Note: the PDK is modified. The flow below ran on ASAP7 with modified .lib files, in which the cells' delays, pin capacitances and power were randomly rescaled. The results are therefore not those of the original ASAP7. The other PDK files (.lef, .gds, wire RC) are unchanged.

===== src/rtl/prio_enc_pkg.sv =====
// Shared types and helpers for the registered priority encoder and other one-hot consumers.
// enc_hi() works on a zero-extended vector of up to ENC_MAX_N lines.
package prio_enc_pkg;

  localparam int DEF_N     = 4;
  localparam int DEF_W     = 2;
  localparam int DEF_CNT_W = 8;

  localparam int ENC_MAX_N = 64;
  localparam int ENC_MAX_W = $clog2(ENC_MAX_N);

  typedef enum logic [1:0] {
    ST_EMPTY = 2'b00,
    ST_ONE   = 2'b01,
    ST_TWO   = 2'b10
  } skid_state_t;

  typedef struct packed {
    logic                 zero;
    logic                 multi;
    logic [ENC_MAX_W-1:0] code;
  } enc_res_t;

  // Highest set bit wins; multi is raised as soon as a second set bit is seen.
  function automatic enc_res_t enc_hi(input logic [ENC_MAX_N-1:0] d);
    enc_res_t r;
    logic     seen;
    r.zero  = 1'b1;
    r.multi = 1'b0;
    r.code  = '0;
    seen    = 1'b0;
    for (int i = 0; i < ENC_MAX_N; i++) begin
      if (d[i]) begin
        r.multi = r.multi | seen;
        seen    = 1'b1;
        r.zero  = 1'b0;
        r.code  = ENC_MAX_W'(i);
      end
    end
    return r;
  endfunction

endpackage


===== src/rtl/prio_encoder_pipe_if.sv =====
// Valid/ready line-vector input and select-code output of the priority encoder.
// slave is the encoder's view, master is the producer/consumer side.
interface prio_encoder_pipe_if #(
  parameter int N     = 4,
  parameter int W     = 2,
  parameter int CNT_W = 8
);
  logic             in_valid;
  logic             in_ready;
  logic [N-1:0]     D;
  logic             out_valid;
  logic             out_ready;
  logic [W-1:0]     S;
  logic             out_zero;
  logic             out_multi;
  logic [CNT_W-1:0] err_count;

  modport slave (
    input  in_valid, D, out_ready,
    output in_ready, out_valid, S, out_zero, out_multi, err_count
  );

  modport master (
    output in_valid, D, out_ready,
    input  in_ready, out_valid, S, out_zero, out_multi, err_count
  );
endinterface


===== src/rtl/prio_enc_skid.sv =====
// Generic 2-entry valid/ready skid buffer: output register plus one skid register.
// in_ready comes straight from a flop so upstream never sees a path from out_ready.
module prio_enc_skid
  import prio_enc_pkg::*;
#(
  parameter int DW = 4
) (
  input  logic          clk,
  input  logic          rst_n,
  input  logic          in_valid,
  output logic          in_ready,
  input  logic [DW-1:0] in_data,
  output logic          out_valid,
  input  logic          out_ready,
  output logic [DW-1:0] out_data
);

  skid_state_t   state_reg, state_next;
  logic          in_ready_reg;
  logic [DW-1:0] or_data_reg;
  logic [DW-1:0] sk_data_reg;
  logic          accept, xfer;
  logic          or_load_in, or_load_sk, sk_load;

  assign accept = in_valid & in_ready_reg;
  assign xfer   = out_valid & out_ready;

  always_ff @(posedge clk or negedge rst_n) begin
    if (!rst_n) begin
      state_reg    <= ST_EMPTY;
      in_ready_reg <= 1'b1;
    end else begin
      state_reg    <= state_next;
      in_ready_reg <= (state_next != ST_TWO);
    end
  end

  always_comb begin
    state_next = state_reg;
    unique case (state_reg)
      ST_EMPTY: if (accept) state_next = ST_ONE;
      ST_ONE: begin
        if (accept && !xfer)      state_next = ST_TWO;
        else if (!accept && xfer) state_next = ST_EMPTY;
      end
      ST_TWO:   if (xfer) state_next = ST_ONE;
      default:  state_next = ST_EMPTY;
    endcase
  end

  always_comb begin
    out_valid  = (state_reg != ST_EMPTY);
    or_load_in = 1'b0;
    or_load_sk = 1'b0;
    sk_load    = 1'b0;
    unique case (state_reg)
      ST_EMPTY: or_load_in = accept;
      ST_ONE: begin
        or_load_in = accept & xfer;
        sk_load    = accept & ~xfer;
      end
      ST_TWO:   or_load_sk = xfer;
      default: begin
        or_load_in = 1'b0;
      end
    endcase
  end

  // Per-bit storage lanes; OR takes either the fresh input or the skid entry.
  for (genvar gi = 0; gi < DW; gi++) begin : g_lane
    always_ff @(posedge clk or negedge rst_n) begin
      if (!rst_n) begin
        or_data_reg[gi] <= 1'b0;
        sk_data_reg[gi] <= 1'b0;
      end else begin
        if (or_load_in)      or_data_reg[gi] <= in_data[gi];
        else if (or_load_sk) or_data_reg[gi] <= sk_data_reg[gi];
        if (sk_load)         sk_data_reg[gi] <= in_data[gi];
      end
    end
  end

  assign in_ready = in_ready_reg;
  assign out_data = or_data_reg;

endmodule


===== src/rtl/prio_encoder_pipe.sv =====
// Registered N-to-log2(N) priority encoder with zero/multi-hot flags, skid-buffered
// valid/ready handshake and a saturating count of accepted multi-hot vectors.
module prio_encoder_pipe
  import prio_enc_pkg::*;
#(
  parameter int N     = DEF_N,
  parameter int W     = DEF_W,
  parameter int CNT_W = DEF_CNT_W
) (
  input  logic               clk,
  input  logic               rst_n,
  prio_encoder_pipe_if.slave bus
);

  if (W != $clog2(N)) begin : g_bad_w
    $fatal(1, "prio_encoder_pipe: W must equal clog2(N)");
  end
  if (N < 2 || N > ENC_MAX_N) begin : g_bad_n
    $fatal(1, "prio_encoder_pipe: N out of supported range");
  end

  logic [ENC_MAX_N-1:0] d_ext;
  enc_res_t             enc;
  logic                 enc_code_unused;
  logic [W+1:0]         skid_din, skid_dout;
  logic                 in_ready;
  logic                 accept;
  logic [CNT_W-1:0]     err_count_reg, err_count_next;

  for (genvar gi = 0; gi < ENC_MAX_N; gi++) begin : g_dext
    if (gi < N) begin : g_live
      assign d_ext[gi] = bus.D[gi];
    end else begin : g_pad
      assign d_ext[gi] = 1'b0;
    end
  end

  assign enc             = enc_hi(d_ext);
  assign enc_code_unused = ^enc.code;
  assign skid_din        = {enc.zero, enc.multi, enc.code[W-1:0]};

  prio_enc_skid #(.DW(W + 2)) u_skid (
    .clk       (clk),
    .rst_n     (rst_n),
    .in_valid  (bus.in_valid),
    .in_ready  (in_ready),
    .in_data   (skid_din),
    .out_valid (bus.out_valid),
    .out_ready (bus.out_ready),
    .out_data  (skid_dout)
  );

  assign accept       = bus.in_valid & in_ready;
  assign bus.in_ready = in_ready;
  assign bus.out_zero = skid_dout[W+1];
  assign bus.out_multi = skid_dout[W];
  assign bus.S        = skid_dout[W-1:0];

  // Counted on accept, so a stalled output does not delay the error statistic.
  always_comb begin
    err_count_next = err_count_reg;
    if (accept && enc.multi && (err_count_reg != {CNT_W{1'b1}}))
      err_count_next = err_count_reg + 1'b1;
  end

  always_ff @(posedge clk or negedge rst_n) begin
    if (!rst_n) err_count_reg <= '0;
    else        err_count_reg <= err_count_next;
  end

  assign bus.err_count = err_count_reg;

endmodule

===== src/flat_wrapper.sv =====
// flat-port wrapper written by rule: the top's interface ports become plain ports
module prio_encoder_pipe_flat import prio_enc_pkg::*;
#(
  parameter int N     = DEF_N,
  parameter int W     = DEF_W,
  parameter int CNT_W = DEF_CNT_W
)
  (clk, rst_n, bus_in_valid, bus_D, bus_out_ready, bus_in_ready, bus_out_valid, bus_S, bus_out_zero, bus_out_multi, bus_err_count);
  prio_encoder_pipe_if #(.N(N), .W(W), .CNT_W(CNT_W)) bus_i ();
  input  logic clk;
  input  logic rst_n;
  input wire logic [$bits(bus_i.in_valid)-1:0] bus_in_valid;
  input wire logic [$bits(bus_i.D)-1:0] bus_D;
  input wire logic [$bits(bus_i.out_ready)-1:0] bus_out_ready;
  output wire logic [$bits(bus_i.in_ready)-1:0] bus_in_ready;
  output wire logic [$bits(bus_i.out_valid)-1:0] bus_out_valid;
  output wire logic [$bits(bus_i.S)-1:0] bus_S;
  output wire logic [$bits(bus_i.out_zero)-1:0] bus_out_zero;
  output wire logic [$bits(bus_i.out_multi)-1:0] bus_out_multi;
  output wire logic [$bits(bus_i.err_count)-1:0] bus_err_count;
  assign bus_i.in_valid = bus_in_valid;
  assign bus_i.D = bus_D;
  assign bus_i.out_ready = bus_out_ready;
  assign bus_in_ready = bus_i.in_ready;
  assign bus_out_valid = bus_i.out_valid;
  assign bus_S = bus_i.S;
  assign bus_out_zero = bus_i.out_zero;
  assign bus_out_multi = bus_i.out_multi;
  assign bus_err_count = bus_i.err_count;
  prio_encoder_pipe #(.N(N), .W(W), .CNT_W(CNT_W)) u_core (.clk(clk), .rst_n(rst_n), .bus(bus_i));
endmodule

===== config.mk =====
export PLATFORM = asap7
export DESIGN_NAME = prio_encoder_pipe_flat
export DESIGN_NICKNAME = d
export VERILOG_FILES = /design/src/rtl/prio_enc_pkg.sv /design/src/rtl/prio_encoder_pipe_if.sv /design/src/rtl/prio_enc_skid.sv /design/src/rtl/prio_encoder_pipe.sv /design/src/flat_wrapper.sv
export SDC_FILE = /design/constraint.sdc
export NUM_CORES = 1
export LEC_CHECK = 0
export ABC_AREA = 1
export BC_NLDM_LIB_FILES = /design/modified/asap7sc7p5t_AO_RVT_FF_nldm_211120.lib /design/modified/asap7sc7p5t_INVBUF_RVT_FF_nldm_220122.lib /design/modified/asap7sc7p5t_OA_RVT_FF_nldm_211120.lib /design/modified/asap7sc7p5t_SIMPLE_RVT_FF_nldm_211120.lib /design/modified/asap7sc7p5t_SEQ_RVT_FF_nldm_220123.lib
export BUFFER_PORTS_ARGS = -buffer_cell BUFx2_ASAP7_75t_R
export CAP_MARGIN = 20
export CELL_PAD_IN_SITES_DETAIL_PLACEMENT = 0
export CELL_PAD_IN_SITES_GLOBAL_PLACEMENT = 1
export CORE_ASPECT_RATIO = 0.6
export CORE_MARGIN = 2
export CORE_UTILIZATION = 41
export CORNER = BC
export CTS_CLUSTER_DIAMETER = 20
export DETAILED_ROUTE_END_ITERATION = 12
export PLACE_DENSITY_LB_ADDON = 0.1
export SKIP_CTS_REPAIR_TIMING = 1
export SYNTH_ARGS = -nofsm -noshare
export SYNTH_HDL_FRONTEND = slang
export SYNTH_HIERARCHICAL = 1
export SYNTH_MINIMUM_KEEP_SIZE = 0
export SYNTH_SLANG_ARGS = --single-unit

===== constraint.sdc =====
# times in ps, capacitances in fF
create_clock -name clk -period 166 [get_ports clk]
set_input_delay 8.3 -clock clk [delete_from_list [all_inputs] [get_ports clk]]
set_output_delay 8.3 -clock clk [all_outputs]
set_load 1 [all_outputs]

===== asap7_excerpts/config.mk =====
# Excerpt of asap7/config.mk
# The design's config.mk overrides what is set with ?=.
export DONT_USE_CELLS          = *x1p*_ASAP7* *xp*_ASAP7*
export DONT_USE_CELLS          += SDF* ICG*
export MIN_ROUTING_LAYER       ?= M2
export MIN_CLK_ROUTING_LAYER   ?= M4
export MAX_ROUTING_LAYER       ?= M7

===== asap7_excerpts/tech.lef =====
# Excerpt of asap7/lef/asap7_tech_1x_201209.lef
LAYER M1
  TYPE ROUTING ;
  DIRECTION VERTICAL ;
  PITCH 0.036 ;
  WIDTH 0.018 ;
END M1
LAYER M2
  TYPE ROUTING ;
  DIRECTION HORIZONTAL ;
  WIDTH 0.018 ;
  PITCH 0.045 0.036 ;
END M2
LAYER M3
  TYPE ROUTING ;
  DIRECTION VERTICAL ;
  PITCH 0.036 ;
  WIDTH 0.018 ;
END M3
LAYER M4
  TYPE ROUTING ;
  DIRECTION HORIZONTAL ;
  PITCH 0.048 ;
  WIDTH 0.024 ;
END M4
LAYER M5
  TYPE ROUTING ;
  DIRECTION VERTICAL ;
  PITCH 0.048 ;
  WIDTH 0.024 ;
END M5
LAYER M6
  TYPE ROUTING ;
  DIRECTION HORIZONTAL ;
  PITCH 0.064 ;
  WIDTH 0.032 ;
END M6
LAYER M7
  TYPE ROUTING ;
  DIRECTION VERTICAL ;
  PITCH 0.064 ;
  WIDTH 0.032 ;
  TYPE ROUTING ;
  DIRECTION VERTICAL ;
END M7
# Excerpt of asap7/lef/asap7sc7p5t_28_R_1x_220121a.lef
SITE asap7sc7p5t
  CLASS CORE ;
  SIZE 0.054 BY 0.270 ;
END asap7sc7p5t

===== asap7_excerpts/setRC.tcl =====
# Excerpt of asap7/setRC.tcl
# kohm/um and fF/um, for estimates until the routed wires are extracted.
set_layer_rc -layer M2 -resistance 4.62311E-02 -capacitance 1.84542E-01
set_layer_rc -layer M3 -resistance 3.63251E-02 -capacitance 1.53955E-01
set_layer_rc -layer M4 -resistance 2.03083E-02 -capacitance 1.89434E-01
set_layer_rc -layer M5 -resistance 1.93005E-02 -capacitance 1.71593E-01
set_layer_rc -layer M6 -resistance 1.18619E-02 -capacitance 1.76146E-01
set_layer_rc -layer M7 -resistance 1.25311E-02 -capacitance 1.47030E-01
set_wire_rc -signal -resistance 3.23151E-02 -capacitance 1.73323E-01
set_wire_rc -clock -resistance 5.13971E-02 -capacitance 1.44549E-01

===== asap7_excerpts/modified/cells.lib =====
/* modified .lib: these are not the original PDK's values */
/* Excerpt of the modified library that the flow read. Cells: for some kinds of gate, the type with
   the most instances after synthesis (run 1). It also covers part of the worst setup path after
   layout (run 1). Delay tables are given for some arcs of that path, cut to the rows and columns
   near its slews and loads. Further tables are examples, with their first few index points only.
   Units and nominal conditions, the same in each file, are given once. Other cells, attributes and
   tables are omitted. */
/* /design/modified/asap7sc7p5t_AO_RVT_FF_nldm_211120.lib (modified) */
library (asap7sc7p5t_AO_RVT_FF_nldm_211120) {
  delay_model : table_lookup;
  capacitive_load_unit (1,ff);
  leakage_power_unit : "1pW";
  time_unit : "1ps";
  voltage_unit : "1V";
  input_threshold_pct_fall : 50;
  input_threshold_pct_rise : 50;
  nom_voltage : 0.77;
  output_threshold_pct_fall : 50;
  output_threshold_pct_rise : 50;
  slew_lower_threshold_pct_fall : 10;
  slew_lower_threshold_pct_rise : 10;
  slew_upper_threshold_pct_fall : 90;
  slew_upper_threshold_pct_rise : 90;
  lu_table_template (delay_template_7x7_x1) {
    variable_1 : input_net_transition;
    variable_2 : total_output_net_capacitance;
  }
  power_lut_template (power_template_7x7_x1) {
    variable_1 : input_transition_time;
    variable_2 : total_output_net_capacitance;
  }
  cell (AO21x1_ASAP7_75t_R) {
    area : 0.08748;
    pin (Y) {
      direction : output;
      function : "(A1 * A2) + (B)";
      timing () {
        related_pin : "A1";
        timing_sense : positive_unate;
        timing_type : combinational;
        cell_rise (delay_template_7x7_x1) {
          index_1 ("5, 10");
          index_2 ("0.72, 1.44");
          values ( \
            "10.7058, 12.6808", \
            "11.4681, 13.4463" \
          );
        }
      }
    }
    pin (A1) {
      direction : input;
      capacitance : 0.601408;
      rise_capacitance : 0.601408;
      fall_capacitance : 0.593249;
    }
    pin (A2) {
      direction : input;
      capacitance : 0.615148;
      rise_capacitance : 0.615148;
      fall_capacitance : 0.614981;
    }
    pin (B) {
      direction : input;
      capacitance : 0.615429;
      rise_capacitance : 0.608013;
      fall_capacitance : 0.615429;
    }
  }
  cell (AOI21x1_ASAP7_75t_R) {
    area : 0.11664;
    leakage_power () {
      value : 67.0579;
    }
    pin (Y) {
      direction : output;
      function : "(!A1 * !B) + (!A2 * !B)";
      internal_power () {
        related_pin : "B";
        when : "(!A1 * !A2)";
        rise_power (power_template_7x7_x1) {
          index_1 ("5, 10");
          index_2 ("0.36, 0.72");
          values ( \
            "0.334544, 0.339469", \
            "0.328914, 0.331647" \
          );
        }
      }
    }
    pin (A1) {
      direction : input;
      capacitance : 1.2026;
      rise_capacitance : 1.18658;
      fall_capacitance : 1.2026;
    }
    pin (A2) {
      direction : input;
      capacitance : 1.05708;
      rise_capacitance : 1.05617;
      fall_capacitance : 1.05708;
    }
    pin (B) {
      direction : input;
      capacitance : 1.20437;
      rise_capacitance : 1.20437;
      fall_capacitance : 1.20196;
    }
  }
}
/* /design/modified/asap7sc7p5t_INVBUF_RVT_FF_nldm_220122.lib (modified) */
library (asap7sc7p5t_INVBUF_RVT_FF_nldm_211120) {
  lu_table_template (delay_template_7x7_x1) {
    variable_1 : input_net_transition;
    variable_2 : total_output_net_capacitance;
  }
  cell (BUFx3_ASAP7_75t_R) {
    area : 0.08748;
    pin (Y) {
      direction : output;
      function : "A";
      timing () {
        related_pin : "A";
        timing_sense : positive_unate;
        timing_type : combinational;
        cell_rise (delay_template_7x7_x1) {
          index_1 ("10, 20, 40");
          index_2 ("2.88, 5.76, 11.52");
          values ( \
            "19.0631, 22.7871, 29.6332", \
            "22.5686, 26.3088, 33.0995", \
            "27.2558, 31.038, 37.9478" \
          );
        }
      }
    }
    pin (A) {
      direction : input;
      capacitance : 0.638032;
      rise_capacitance : 0.637897;
      fall_capacitance : 0.638032;
    }
  }
  cell (BUFx6f_ASAP7_75t_R) {
    area : 0.1458;
    leakage_power () {
      value : 273.977;
    }
    pin (Y) {
      direction : output;
      function : "A";
    }
    pin (A) {
      direction : input;
      capacitance : 1.22651;
      rise_capacitance : 1.22651;
      fall_capacitance : 1.22325;
    }
  }
  cell (INVx1_ASAP7_75t_R) {
    area : 0.04374;
    leakage_power () {
      value : 57.4045;
    }
    pin (Y) {
      direction : output;
      function : "!A";
      timing () {
        related_pin : "A";
        timing_sense : negative_unate;
        timing_type : combinational;
        cell_rise (delay_template_7x7_x1) {
          index_1 ("5, 10");
          index_2 ("0.72, 1.44");
          values ( \
            "5.09658, 7.03448", \
            "6.54694, 8.68469" \
          );
        }
      }
    }
    pin (A) {
      direction : input;
      capacitance : 0.847808;
      rise_capacitance : 0.847761;
      fall_capacitance : 0.847808;
    }
  }
}
/* /design/modified/asap7sc7p5t_OA_RVT_FF_nldm_211120.lib (modified) */
library (asap7sc7p5t_OA_RVT_FF_nldm_211120) {
  lu_table_template (delay_template_7x7_x1) {
    variable_1 : input_net_transition;
    variable_2 : total_output_net_capacitance;
  }
  cell (OA21x2_ASAP7_75t_R) {
    area : 0.10206;
    leakage_power () {
      value : 93.5305;
    }
    pin (Y) {
      direction : output;
      function : "(A1 * B) + (A2 * B)";
      timing () {
        related_pin : "A1";
        timing_sense : positive_unate;
        timing_type : combinational;
        cell_rise (delay_template_7x7_x1) {
          index_1 ("5, 10, 20");
          index_2 ("1.44, 2.88");
          values ( \
            "19.7251, 22.9166", \
            "21.5682, 24.7605", \
            "25.102, 28.2614" \
          );
        }
      }
    }
    pin (A1) {
      direction : input;
      capacitance : 0.704927;
      rise_capacitance : 0.695537;
      fall_capacitance : 0.704927;
    }
    pin (A2) {
      direction : input;
      capacitance : 0.739279;
      rise_capacitance : 0.739279;
      fall_capacitance : 0.7392;
    }
    pin (B) {
      direction : input;
      capacitance : 0.725406;
      rise_capacitance : 0.725406;
      fall_capacitance : 0.717347;
    }
  }
}
/* /design/modified/asap7sc7p5t_SIMPLE_RVT_FF_nldm_211120.lib (modified) */
library (asap7sc7p5t_SIMPLE_RVT_FF_nldm_250407) {
  lu_table_template (delay_template_7x7) {
    variable_1 : input_net_transition;
    variable_2 : total_output_net_capacitance;
  }
  power_lut_template (power_template_7x7) {
    variable_1 : input_transition_time;
    variable_2 : total_output_net_capacitance;
  }
  cell (NAND2x1_ASAP7_75t_R) {
    area : 0.08748;
    cell_leakage_power : 127.79;
    leakage_power () {
      value : 127.79;
    }
    pin (Y) {
      direction : output;
      function : "(!A) + (!B)";
      timing () {
        related_pin : "A";
        timing_sense : negative_unate;
        timing_type : combinational;
        cell_rise (delay_template_7x7) {
          index_1 ("5, 10");
          index_2 ("0.72, 1.44, 2.88");
          values ( \
            "11.6324, 14.6358, 20.474", \
            "14.091, 17.1123, 22.9902" \
          );
        }
      }
    }
    pin (A) {
      direction : input;
      capacitance : 1.42425;
      rise_capacitance : 1.42425;
      fall_capacitance : 1.37981;
    }
    pin (B) {
      direction : input;
      capacitance : 1.42633;
      rise_capacitance : 1.4242;
      fall_capacitance : 1.42633;
    }
  }
  cell (NOR2x1_ASAP7_75t_R) {
    area : 0.08748;
    cell_leakage_power : 45.8729;
    leakage_power () {
      value : 45.8729;
    }
    pin (Y) {
      direction : output;
      function : "(!A * !B)";
      timing () {
        related_pin : "A";
        timing_sense : negative_unate;
        timing_type : combinational;
        cell_rise (delay_template_7x7) {
          index_1 ("5, 10");
          index_2 ("1.44, 2.88, 5.76");
          values ( \
            "8.42458, 12.0131, 19.1069", \
            "9.66682, 13.2732, 20.3898" \
          );
        }
      }
      internal_power () {
        related_pin : "B";
        rise_power (power_template_7x7) {
          index_1 ("5, 10");
          index_2 ("0.72, 1.44, 2.88");
          values ( \
            "0.664366, 0.679719, 0.692068", \
            "0.647295, 0.660028, 0.676808" \
          );
        }
      }
    }
    pin (A) {
      direction : input;
      capacitance : 1.39448;
      rise_capacitance : 1.34752;
      fall_capacitance : 1.39448;
    }
    pin (B) {
      direction : input;
      capacitance : 1.41336;
      rise_capacitance : 1.41336;
      fall_capacitance : 1.41085;
    }
  }
  cell (NOR2x2_ASAP7_75t_R) {
    area : 0.1458;
    pin (Y) {
      direction : output;
      function : "(!A * !B)";
      timing () {
        related_pin : "B";
        timing_sense : negative_unate;
        timing_type : combinational;
        cell_fall (delay_template_7x7) {
          index_1 ("5, 10, 20, 40");
          index_2 ("2.88, 5.76");
          values ( \
            "7.39969, 10.7449", \
            "8.81926, 12.2033", \
            "11.0909, 15.1169", \
            "14.0641, 19.3276" \
          );
        }
      }
    }
    pin (A) {
      direction : input;
      capacitance : 2.69864;
      rise_capacitance : 2.60964;
      fall_capacitance : 2.69864;
    }
    pin (B) {
      direction : input;
      capacitance : 2.85002;
      rise_capacitance : 2.85002;
      fall_capacitance : 2.84462;
    }
  }
  cell (OR2x2_ASAP7_75t_R) {
    area : 0.08748;
    pin (Y) {
      direction : output;
      function : "(A) + (B)";
      timing () {
        related_pin : "B";
        timing_sense : positive_unate;
        timing_type : combinational;
        cell_rise (delay_template_7x7) {
          index_1 ("10, 20, 40, 80");
          index_2 ("1.44, 2.88");
          values ( \
            "12.1848, 14.0848", \
            "14.4336, 16.3314", \
            "17.5634, 19.5123", \
            "21.6839, 23.7251" \
          );
        }
      }
    }
    pin (A) {
      direction : input;
      capacitance : 0.660237;
      rise_capacitance : 0.645738;
      fall_capacitance : 0.660237;
    }
    pin (B) {
      direction : input;
      capacitance : 0.657848;
      rise_capacitance : 0.657848;
      fall_capacitance : 0.657192;
    }
  }
  cell (OR4x2_ASAP7_75t_R) {
    area : 0.11664;
    cell_leakage_power : 168.41;
    leakage_power () {
      value : 168.41;
    }
    pin (Y) {
      direction : output;
      function : "(A) + (B) + (C) + (D)";
    }
    pin (A) {
      direction : input;
      capacitance : 0.755496;
      rise_capacitance : 0.755496;
      fall_capacitance : 0.754176;
    }
    pin (B) {
      direction : input;
      capacitance : 0.706066;
      rise_capacitance : 0.692614;
      fall_capacitance : 0.706066;
    }
    pin (C) {
      direction : input;
      capacitance : 0.703435;
      rise_capacitance : 0.68941;
      fall_capacitance : 0.703435;
    }
    pin (D) {
      direction : input;
      capacitance : 0.724172;
      rise_capacitance : 0.708415;
      fall_capacitance : 0.724172;
    }
  }
  cell (TIEHIx1_ASAP7_75t_R) {
    area : 0.04374;
    cell_leakage_power : 0.890791;
    leakage_power () {
      value : 0.890791;
    }
    pin (H) {
      direction : output;
      function : "1";
    }
  }
  cell (XOR2x2_ASAP7_75t_R) {
    area : 0.16038;
    cell_leakage_power : 239.734;
    leakage_power () {
      value : 239.734;
    }
    pin (Y) {
      direction : output;
      function : "(A * !B) + (!A * B)";
      timing () {
        related_pin : "A";
        timing_sense : non_unate;
        timing_type : combinational;
        cell_rise (delay_template_7x7) {
          index_1 ("5, 10, 20");
          index_2 ("1.44, 2.88, 5.76");
          values ( \
            "35.2064, 39.1465, 45.8539", \
            "37.4427, 41.3892, 48.0952", \
            "41.3321, 45.2818, 51.9921" \
          );
        }
      }
    }
    pin (A) {
      direction : input;
      capacitance : 1.11533;
      rise_capacitance : 1.02897;
      fall_capacitance : 1.11533;
    }
    pin (B) {
      direction : input;
      capacitance : 1.21155;
      rise_capacitance : 1.21155;
      fall_capacitance : 1.20422;
    }
  }
}
/* /design/modified/asap7sc7p5t_SEQ_RVT_FF_nldm_220123.lib (modified) */
library (asap7sc7p5t_SEQ_RVT_FF_nldm_220123) {
  lu_table_template (delay_template_7x7) {
    variable_1 : input_net_transition;
    variable_2 : total_output_net_capacitance;
  }
  power_lut_template (passive_power_template_7x1) {
    variable_1 : input_transition_time;
  }
  cell (DFFASRHQNx1_ASAP7_75t_R) {
    area : 0.37908;
    leakage_power () {
      value : 167.79;
    }
    pin (QN) {
      direction : output;
      function : "IQN";
      timing () {
        related_pin : "CLK";
        timing_sense : non_unate;
        timing_type : rising_edge;
        cell_rise (delay_template_7x7) {
          index_1 ("20, 40, 80");
          index_2 ("1.44, 2.88");
          values ( \
            "48.2859, 54.5844", \
            "52.5268, 58.827", \
            "58.0889, 64.3852" \
          );
        }
      }
    }
    pin (CLK) {
      direction : input;
      capacitance : 0.644035;
      rise_capacitance : 0.644035;
      fall_capacitance : 0.643786;
      internal_power () {
        when : "(!D * !RESETN * !SETN * !QN)";
        rise_power (passive_power_template_7x1) {
          index_1 ("5, 10, 20");
          values ( \
            "0.55527, 0.547236, 0.539454" \
          );
        }
      }
    }
    pin (D) {
      direction : input;
      capacitance : 0.797989;
      rise_capacitance : 0.797989;
      fall_capacitance : 0.794254;
    }
    pin (RESETN) {
      direction : input;
      capacitance : 1.02772;
      rise_capacitance : 1.02772;
      fall_capacitance : 1.02439;
    }
    pin (SETN) {
      direction : input;
      capacitance : 1.49051;
      rise_capacitance : 1.4875;
      fall_capacitance : 1.49051;
    }
    ff (IQN,IQNN) {
      clear : "!SETN";
      clocked_on : "CLK";
      next_state : "!D";
      preset : "!RESETN";
    }
  }
}

Results with the modified .lib:
Word-level counts from Yosys, hierarchy flattened

Index checks and enable logic that the tools add are counted.

Register bits after elaboration: 19
Word-level logic and storage cells: 56

Add/subtract/negate cells: 1
Equality and inequality tests: 4
Multiplexer cells: 23
Bitwise gates (word level): 8
Reductions and logical operators: 9

Operator list:

| kind                                                                  | number |
|---|---|
| 8-bit two-way mux                                                     | 4 |
| 1-bit two-way mux                                                     | 13 |
| 8-bit by 1-bit adder with 8-bit output, second input constant         | 1 |
| 2-bit two-way mux                                                     | 4 |
| 8-bit inequality test, second input constant                          | 1 |
| 2-bit case mux with 3 select lines                                    | 1 |
| 1-bit AND                                                             | 4 |
| 1-bit logical AND                                                     | 4 |
| 2-bit nonzero test                                                    | 2 |
| 1-bit bitwise OR                                                      | 3 |
| 2-bit by 1-bit equality test with 1-bit output, second input constant | 1 |
| 2-bit equality test, second input constant                            | 1 |
| 1-bit zero test                                                       | 2 |
| 2-bit zero test                                                       | 1 |
| 2-bit inequality test, second input constant                          | 1 |
| 1-bit case mux with 2 select lines                                    | 1 |
| 1-bit NOT                                                             | 1 |

Logic depth before layout (Yosys ltp)

Gate-level depths: netlist (run 1).

Depth after elaboration: 9
Mapped depth: 9

Modules after synthesis

Netlist (run 1), hierarchy kept.

By module, submodules not included:

| module            | times used | cells an instance | area an instance (µm²) | sequential area each (µm²) |
|---|---|---|---|---|
| prio_enc_skid     | 1          | 68                | 9.812                  | 4.170 |
| prio_encoder_pipe | 1          | 75                | 9.681                  | 3.033 |

Worst setup path before layout (run 1)

OpenSTA, ideal clock, no wires.

Path type: reg2reg
From: register u_core.u_skid.in_ready_reg, in the netlist u_core/u_skid/in_ready
To: register u_core.err_count_reg[2], in the netlist u_core/bus.err_count[2]
Arrival time: 160.0 ps
Data required time: 150.2 ps
Setup slack: -9.8 ps
Stages on the path, launching flop included: 8
Period minus slack after synthesis: 175.8 ps
Path through: DFFASRHQNx1 -> INVx1 -> NAND2x1 -> OR3x1 -> BUFx6f -> AOI21x1 -> AOI21x1 -> INVx2

Longest elaborated chain between the ends: 3

RTL lines:

| element                         | RTL line                | RTL |
|---|---|---|
| from (decl)                     | prio_enc_skid.sv:19     | `logic in_ready_reg;` |
| from (signal assigned)          | prio_enc_skid.sv:34     | `in_ready_reg <= (state_next != ST_TWO);` |
| 1-bit AND                       | prio_encoder_pipe.sv:53 | `assign accept = bus.in_valid & in_ready;` |
| 1-bit logical AND (2 in series) | prio_encoder_pipe.sv:62 | `if (accept && enc.multi && (err_count_reg != {CNT_W{1'b1}}))` |
| to (signal assigned)            | prio_encoder_pipe.sv:68 | `else err_count_reg <= err_count_next;` |
| to (decl)                       | prio_encoder_pipe.sv:28 | `logic [CNT_W-1:0] err_count_reg, err_count_next;` |

No other way between the ends.
A chain may end at the register's enable or synchronous reset.

Worst setup path in the final report (run 1)

From: register u_core.u_skid.state_reg[0]
To: register u_core.u_skid.or_data_reg[1], in the netlist u_core/u_skid/out_data[1]

Longest elaborated chain between the ends: 5
Elaborated cells between the ends (all ways): 10
Classes of those cells: eq/ne (2); mux (3); bitwise (2); reduce/logical (3)

RTL lines:

| element                                                 | RTL line            | RTL |
|---|---|---|
| from (decl)                                             | prio_enc_skid.sv:18 | `skid_state_t state_reg, state_next;` |
| from (signal assigned)                                  | prio_enc_skid.sv:33 | `state_reg <= state_next;` |
| 2-bit nonzero test                                      | prio_enc_skid.sv:52 | `out_valid = (state_reg != ST_EMPTY);` |
| 1-bit AND                                               | prio_enc_skid.sv:26 | `assign xfer = out_valid & out_ready;` |
| 1-bit AND                                               | prio_enc_skid.sv:59 | `or_load_in = accept & xfer;` |
| 1-bit case mux with 2 select lines                      | prio_enc_skid.sv:56 | `unique case (state_reg)` |
| 1-bit two-way mux or 2-bit nonzero test (tied branches) | n/a                 |  |
| to (signal, indexed assignment)                         | prio_enc_skid.sv:76 | `if (or_load_in) or_data_reg[gi] <= in_data[gi];` |
| to (signal, indexed assignment)                         | prio_enc_skid.sv:77 | `else if (or_load_sk) or_data_reg[gi] <= sk_data_reg[gi];` |
| to (decl)                                               | prio_enc_skid.sv:20 | `logic [DW-1:0] or_data_reg;` |

Several ways; a longest one is shown, not always the timed one.

Use of the excerpt's cells after synthesis (run 1)

Instances and area:

| cell                          | number | total area (µm²) |
|---|---|---|
| INVx1                         | 24     | 1.050 |
| DFFASRHQNx1                   | 19     | 7.203 |
| NOR2x1                        | 16     | 1.400 |
| AOI21x1                       | 15     | 1.750 |
| OR4x2                         | 9      | 1.050 |
| OR2x2                         | 7      | 0.612 |
| AO21x1                        | 6      | 0.525 |
| NAND2x1                       | 5      | 0.437 |
| BUFx6f                        | 4      | 0.583 |
| NOR2x2                        | 3      | 0.437 |
| XOR2x2                        | 2      | 0.321 |
| TIEHIx1                       | 2      | 0.087 |
| OA21x2                        | 1      | 0.102 |
| types not in the excerpt (12) | 30     | 3.937 |
| all cells                     | 143    | 19.493 |

Cell delays on the worst setup path of the routed design (run 1)

Extracted parasitics: loads include the wires, and delays are computed at the effective capacitance, not at the whole load.

Path type: reg2reg
Clock arrival at the launching flip-flop: 48.5 ps

Arcs:

| cell        | arc       | transitions  | wire delay to the input (ps) | slew at the input (ps) | fanout | load (fF) | arc delay (ps) | arrival at the output (ps) |
|---|---|---|---|---|---|---|---|---|
| DFFASRHQNx1 | CLK -> QN | rise -> rise | 0.0                          | 41.2                   | 3      | 2.37      | 56.7           | 105.1 |
| BUFx3       | A -> Y    | rise -> rise | 0.2                          | 26.5                   | 1      | 2.98      | 24.1           | 129.4 |
| NOR2x2      | B -> Y    | rise -> fall | 0.3                          | 12.7                   | 3      | 5.70      | 12.1           | 141.8 |
| BUFx3       | A -> Y    | fall -> fall | 1.6                          | 20.9                   | 1      | 1.53      | 22.1           | 165.5 |
| NOR2x1      | A -> Y    | fall -> rise | 0.2                          | 8.3                    | 4      | 3.54      | 14.3           | 179.9 |
| OR2x2       | B -> Y    | rise -> rise | 0.1                          | 24.8                   | 1      | 0.68      | 14.2           | 194.2 |
| AO21x1      | A1 -> Y   | rise -> rise | 0.1                          | 4.9                    | 1      | 0.83      | 11.0           | 205.2 |

Arrival time: 205.3 ps
Data required time: 200.1 ps
Setup slack: -5.2 ps

Results with the modified .lib:
==> results.sh, run 1 <==
export IMPL_status="finished, violations left"
export IMPL_violations="negative setup slack"
export IMPL_layout_drive_gt1_share=0.474
export IMPL_fin_crit_ps=171
export IMPL_final_nets=224
export IMPL_relSlewSlack=0.755
export IMPL_final_cell_mix="BUFx2 (30), BUFx3 (25), INVx1 (21)"
export IMPL_yosysWarnings=34
export IMPL_ys_seq_area_frac=0.369
export IMPL_ir_drop_v=0.0116
export IMPL_powerDensity_mw_per_mm2=51500
export IMPL_final_common_cell="BUFx2"
export IMPL_die_area_um2=121
export IMPL_drtAntennaViolNets=0
export IMPL_dieHeight_um=9.34
export IMPL_cts_made_buffers=3
export IMPL_synthAdderAreaFrac=0
export IMPL_post_route_period_util=1.03
export IMPL_wl_per_cell_um=1.62
export IMPL_num_rows=19
export IMPL_synth_simple_gate_area_share=0.254
export IMPL_num_vias=1436
export IMPL_max_stage_delay_ps=57
export IMPL_wl_m3_um=164
export IMPL_yosysUniqueCellTypes=25
export IMPL_crit_chain="BUFx3 -> NOR2x2 -> BUFx3 -> NOR2x1 -> OR2x2 -> AO21x1"
export IMPL_dp_cells=227
export IMPL_cp_required_ps=200
export IMPL_port_buffer_count=21
export IMPL_layout_setup_ws_ps=-5.15
export IMPL_clk_pin_slew_ps=41
export IMPL_leakage_nw=16.6
export IMPL_worstPathMaxFanout=4
export IMPL_layout_cells_non_filler=253
export IMPL_drt_first_pass_iters=3
export IMPL_crit_arrival_ps=205
export IMPL_setup_worst_path_start_class="register"
export IMPL_largest_reg_flops=8
export IMPL_hold_class="primary input to asynchronous set/reset pin"
export IMPL_antenna_cells=0
export IMPL_stdcell_area_um2=25.6
export IMPL_cts_buffer_depth=2
export IMPL_crit_type="register to register"
export IMPL_finalSetupViolCount=6
export IMPL_drt_wl_total_um=410
export IMPL_avgSynthCellArea_um2=0.136
export IMPL_clk_latency_ps=48
export IMPL_route_detailed_drc=0
export IMPL_via_per_inst=5.68
export IMPL_syn_area_um2=19.5
export IMPL_r2r_slack_ps=-5
export IMPL_chipWidth_um=12.9
export IMPL_synth_comb_area_leader="simple AND/OR/NAND/NOR gates"
export IMPL_synth_compound_area_frac=0.218
export IMPL_fmax_mhz=5840
export IMPL_cts_tree="built"
export IMPL_grt_usage=0.0396
export IMPL_fin_hold_ws_ps=2.93
export IMPL_critical_path_top_delay_family="flip-flops"
export IMPL_dpl_hpwl_um=320
export IMPL_first_iter_violations=23
export IMPL_slowest_stage="DFFASRHQNx1"
export IMPL_grt_pass1_vias=1239
export IMPL_wl_m2_um=194
export IMPL_clkSinkCount=19
export IMPL_initial_utilization=0.432
export IMPL_crit_top_cell="BUFx3"
export IMPL_area_delta_synth_final_pct=31.3
export IMPL_place_area_um2=23.2
export IMPL_htree_num_levels=1
export IMPL_ys_ff_latch=19
export IMPL_overflow=0
export IMPL_timing_max_cap_violations=0
export IMPL_report_final_slew_viol_count=0
export IMPL_place_congestion=0.558
export IMPL_clock_skew_ps=5.33
export IMPL_netlist_instances=143
export IMPL_wl_m4_um=44
export IMPL_endpoint_kind="register"
export IMPL_cts_root_buf="BUFx2"
export IMPL_grt_max_degree=12
export IMPL_io_pins=22
export IMPL_rsz0062_at_grt="yes"
export IMPL_synth_xor_area_share=0.0247
export IMPL_design_core_area_um2=45.2
export IMPL_fin_util=0.567
export IMPL_grt_first_pass_wirelength_um=617
export IMPL_path_buf_inv=2
export IMPL_tightest_slew_ps=78.5
export IMPL_final_hold_viol_count=0
routing by layer:
layer  GRT usage  part of all wire  vias up
M7             0                 0        -
M6             0                 0        0
M5       0.00376             0.015        0
M4        0.0222              0.11       10
M3        0.0620              0.40       64
M2         0.107              0.47      780
M1             -                 -      582
where the power goes:
group          switching, W  internal, W
Sequential        0.0000686     0.000435
Clock             0.0000684    0.0000397
Combinational      0.000284     0.000422
Total              0.000421     0.000897
final cells by class:
| class | instances | area [um^2] |
|---|---|---|
| fillers | 269 | 19.6 |
| multi-input cells | 86 | 9.89 |
| flip-flops and latches | 19 | 7.20 |
| repair buffers | 55 | 4.59 |
| inverters | 32 | 1.71 |
| well taps | 38 | 1.11 |
| tie cells | 19 | 0.831 |
| clock buffers | 3 | 0.219 |
| clock inverters | 1 | 0.0583 |
per-stage QoR:
| stage | TNS, ps | total power, W | worst slack (ps) |
|---|---|---|---|
| floorplan | -9.06 | 0.000977 | -3.47 |
| CTS | -42.5 | 0.00123 | -18.5 |
| detailed placement | 0 | 0.00113 | 5.39 |
| finish | -15.9 | 0.00132 | -5.15 |
| global route | -61.9 | 0.00136 | -10.1 |
| global placement | 0 | 0.00112 | 5.45 |
synth_stat cells, drive strengths merged:
master,number,share of area
AO21,11,0.053
BUF,5,0.043
INV,32,0.085
XOR2,2,0.016
NOR2,19,0.094
OA21,1,0.0052
AOI21,15,0.090
AOI211,7,0.063
OR3,2,0.0097
XNOR2,1,0.0082
OR4,9,0.054
OR2,9,0.049
AO221,1,0.0075
TIEHI,2,0.0045
NOR3,3,0.025
DFFASRHQN,19,0.37
NAND2,5,0.022
worst reg2reg max path, delay by kind of cell, from the launching register on:
kind	cells	stage delay, ps
AOI/OAI and AO/OA	1	11
buffers and inverters	2	48
DFF	1	57
and+or+nand+nor	3	41
worst paths after layout:
check | start | end | cells past startpoint
setup / recovery | u_core/u_skid/state_reg[0]$_DFF_PN0_ | u_core/u_skid/out_data[1]$_DFFE_PN0P_ | 6
hold / removal | rst_n | u_core/u_skid/out_data[0]$_DFFE_PN0P_ | 4
setup reg to reg | u_core/u_skid/state_reg[0]$_DFF_PN0_ | u_core/u_skid/out_data[1]$_DFFE_PN0P_ | 6
hold reg to reg | u_core/u_skid/out_data[1]$_DFFE_PN0P_ | u_core/u_skid/out_data[1]$_DFFE_PN0P_ | 2
max in group asynchronous | rst_n | u_core/u_skid/in_ready$_DFF_PN1_ | 4
min in group clk | bus_D[2] | u_core/u_skid/sk_data_reg[3]$_DFFE_PN0P_ | 4
cell families (layout without fill, tap and decap cells):
kind of cell           after synthesis  count (layout)
flip-flops                          19              19
AO/OA/AOI/OAI                       35              35
AND/OR/NAND/NOR                     47              48
other                                2              19
buffers and inverters               37              91
XOR/XNOR                             3               3
Note: power is estimated with default switching activity, not from simulation.
==> inputs of run 2 (changes only) <==
--- a/config.mk
+++ b/config.mk
@@ -19,6 +19,7 @@
 export DETAILED_ROUTE_END_ITERATION = 12
 export PLACE_DENSITY_LB_ADDON = 0.1
 export SKIP_CTS_REPAIR_TIMING = 1
+export SKIP_LAST_GASP = 1
 export SYNTH_ARGS = -nofsm -noshare
 export SYNTH_HDL_FRONTEND = slang
 export SYNTH_HIERARCHICAL = 1
Results with the modified .lib:
==> run 2 against run 1 <==
Net effect:
- the run still ends with negative setup slack unresolved
- worst setup slack got worse by 0.13 ps
- cell area fell by 0.23%
- core utilization fell by 0.13 points
- hold slack improved by 0.067 ps
- power fell by 0.33%
- sequential share of layout area rose by 0.064 points
- critical endpoint unchanged
- largest power group unchanged
==> results.sh, run 2 (synthesis results as in run 1) <==
export IMPL_antenna_cells=0
export IMPL_clock_skew_ps=5.54
export IMPL_cts_tree="built"
export IMPL_overflow=0
export IMPL_htree_num_levels=1
export IMPL_rsz0062_at_grt="yes"
export IMPL_path_buf_inv=2
export IMPL_hold_class="primary input to asynchronous set/reset pin"
export IMPL_cts_buffer_depth=2
export IMPL_violations="negative setup slack"
export IMPL_dp_slack_ps=5.39
export IMPL_num_rows=19
export IMPL_ir_drop_v=0.0116
export IMPL_final_nets=224
export IMPL_finalSetupViolCount=7
export IMPL_fmax_mhz=5840
export IMPL_comb_power_share=0.535
export IMPL_final_hold_viol_count=0
export IMPL_worstPathMaxFanout=4
export IMPL_clkSinkCount=19
export IMPL_seqPwrFrac=0.383
export IMPL_cp_depth=6
export IMPL_wl_m2_um=194
export IMPL_endpoint="u_core/u_skid/out_data[1]$_DFFE_PN0P_"
export IMPL_layout_setup_ws_ps=-5.28
export IMPL_wl_m4_um=45
export IMPL_port_buffer_count=21
export IMPL_cts_root_buf="BUFx2"
export IMPL_io_pins=22
export IMPL_wl_per_cell_um=1.61
export IMPL_drt_first_pass_iters=3
export IMPL_slowest_stage="DFFASRHQNx1"
export IMPL_route_detailed_drc=0
export IMPL_status="finished, violations left"
export IMPL_crit_arrival_ps=205
export IMPL_r2r_start="u_core/u_skid/state_reg[0]$_DFF_PN0_"
export IMPL_final_common_cell="BUFx2"
export IMPL_clockPowerShare=0.082
export IMPL_report_final_slew_viol_count=0
export IMPL_leakage_nw=16.5
export IMPL_final_cell_mix="BUFx2 (30), BUFx3 (26), INVx1 (21)"
export IMPL_reg2reg_to="u_core/u_skid/out_data[1]$_DFFE_PN0P_"
export IMPL_crit_chain="BUFx3 -> NOR2x2 -> BUFx3 -> NOR2x1 -> OR2x2 -> AO21x1"
export IMPL_r2r_slack_ps=-5
export IMPL_layout_drive_gt1_share=0.474
export IMPL_max_stage_delay_ps=57
export IMPL_design_core_area_um2=45.2
export IMPL_initial_utilization=0.432
export IMPL_clk_latency_ps=48
export IMPL_grt_usage=0.0396
export IMPL_r2r_cells=6
export IMPL_largest_reg_flops=8
export IMPL_place_area_um2=23.2
export IMPL_fin_crit_ps=171
export IMPL_critPathLaunch="u_core/u_skid/state_reg[0]$_DFF_PN0_"
export IMPL_endpoint_kind="register"
export IMPL_place_congestion=0.558
export IMPL_grt_max_degree=12
export IMPL_die_area_um2=121
export IMPL_tightest_slew_ps=78.5
export IMPL_num_vias=1433
export IMPL_crit_top_cell="BUFx3"
export IMPL_cp_required_ps=200
export IMPL_area_delta_synth_final_pct=31.0
export IMPL_via_per_inst=5.66
export IMPL_first_iter_violations=19
export IMPL_stdcell_area_um2=25.5
export IMPL_drtAntennaViolNets=0
export IMPL_maxUsedRoutingLayer="M5"
export IMPL_relSlewSlack=0.755
export IMPL_timing_max_cap_violations=0
export IMPL_post_route_period_util=1.03
export IMPL_cts_made_buffers=3
export IMPL_dpl_hpwl_um=320
export IMPL_drt_wl_total_um=407
export IMPL_critical_path_top_delay_family="flip-flops"
export IMPL_clk_pin_slew_ps=41
export IMPL_p_int_w=0.000894
export IMPL_chipWidth_um=12.9
export IMPL_wl_m3_um=162
export IMPL_grt_first_pass_wirelength_um=617
export IMPL_dieHeight_um=9.34
export IMPL_setup_worst_path_start_class="register"
export IMPL_powerDensity_mw_per_mm2=51400
export IMPL_grt_pass1_vias=1239
export IMPL_crit_type="register to register"
export IMPL_p_switching_w=0.000420
export IMPL_switching_share=0.319
## run 2: cell types whose count changed in the layout (fill, tap and decap cells not counted)
cell    change
BUFx3       +1
BUFx6f      -1
## run 2: area by class of cell
type                       count  area, um^2
clock buffer                   3       0.219
clock inverter                 1      0.0583
fill                         268        19.6
inverter                      32        1.71
multi-input combinational     86        9.89
sequential                    19        7.20
tap                           38        1.11
tie                           19       0.831
timing repair buffer          55        4.53
## run 2: how the worst min path moves through the flow
| stage | cells after the start | end | slack (ps) | start |
|---|---|---|---|---|
| floorplan | 0 | u_core/u_skid/in_ready$_DFF_PN1_ | -20 | rst_n |
| global placement | 1 | u_core/u_skid/out_data[3]$_DFFE_PN0P_ | 15 | rst_n |
| detailed placement | 1 | u_core/u_skid/out_data[3]$_DFFE_PN0P_ | 16 | rst_n |
| CTS | 1 | u_core/u_skid/out_data[3]$_DFFE_PN0P_ | -42 | rst_n |
| global route | 4 | u_core/bus.err_count[2]$_DFFE_PN0P_ | 4 | rst_n |
| finish | 4 | u_core/u_skid/out_data[0]$_DFFE_PN0P_ | 3 | rst_n |
## run 2: layer usage
| layer | GRT usage | vias to the layer above |
|---|---|---|
| M1 | - | 582 |
| M2 | 0.107 | 774 |
| M3 | 0.0620 | 67 |
| M4 | 0.0222 | 10 |
| M5 | 0.00376 | 0 |
| M6 | 0 | 0 |
| M7 | 0 | - |
## run 2: worst min-delay path: stages
cell and delay (ps):
BUFx2 13, BUFx2 15, BUFx2 17, BUFx3 29
## run 2: power by group through the flow
stage          logic [W]  clock network, W  registers (W)
2_1_floorplan   0.000461                 0       0.000516
3_5_place_dp    0.000611                 0       0.000517
4_1_cts         0.000612          0.000111       0.000508
6_report        0.000702          0.000108       0.000504
5_1_grt         0.000730          0.000114       0.000508
3_3_place_gp    0.000608                 0       0.000515
## run 2: through the flow
step / TNS (ps) / hold slack [ps] / instances / power, W / utilization
floorplan: -9.06 / -19.6 / 160 / 0.000977 / -
global placement: 0 / 15.4 / 227 / 0.00112 / 0.515
detailed placement: 0 / 15.8 / 227 / 0.00113 / 0.515
CTS: -42.5 / -42.3 / 231 / 0.00123 / 0.521
global route: -66.5 / 4.28 / 253 / 0.00135 / 0.566
finish: -18.0 / 2.99 / 253 / 0.00131 / 0.566
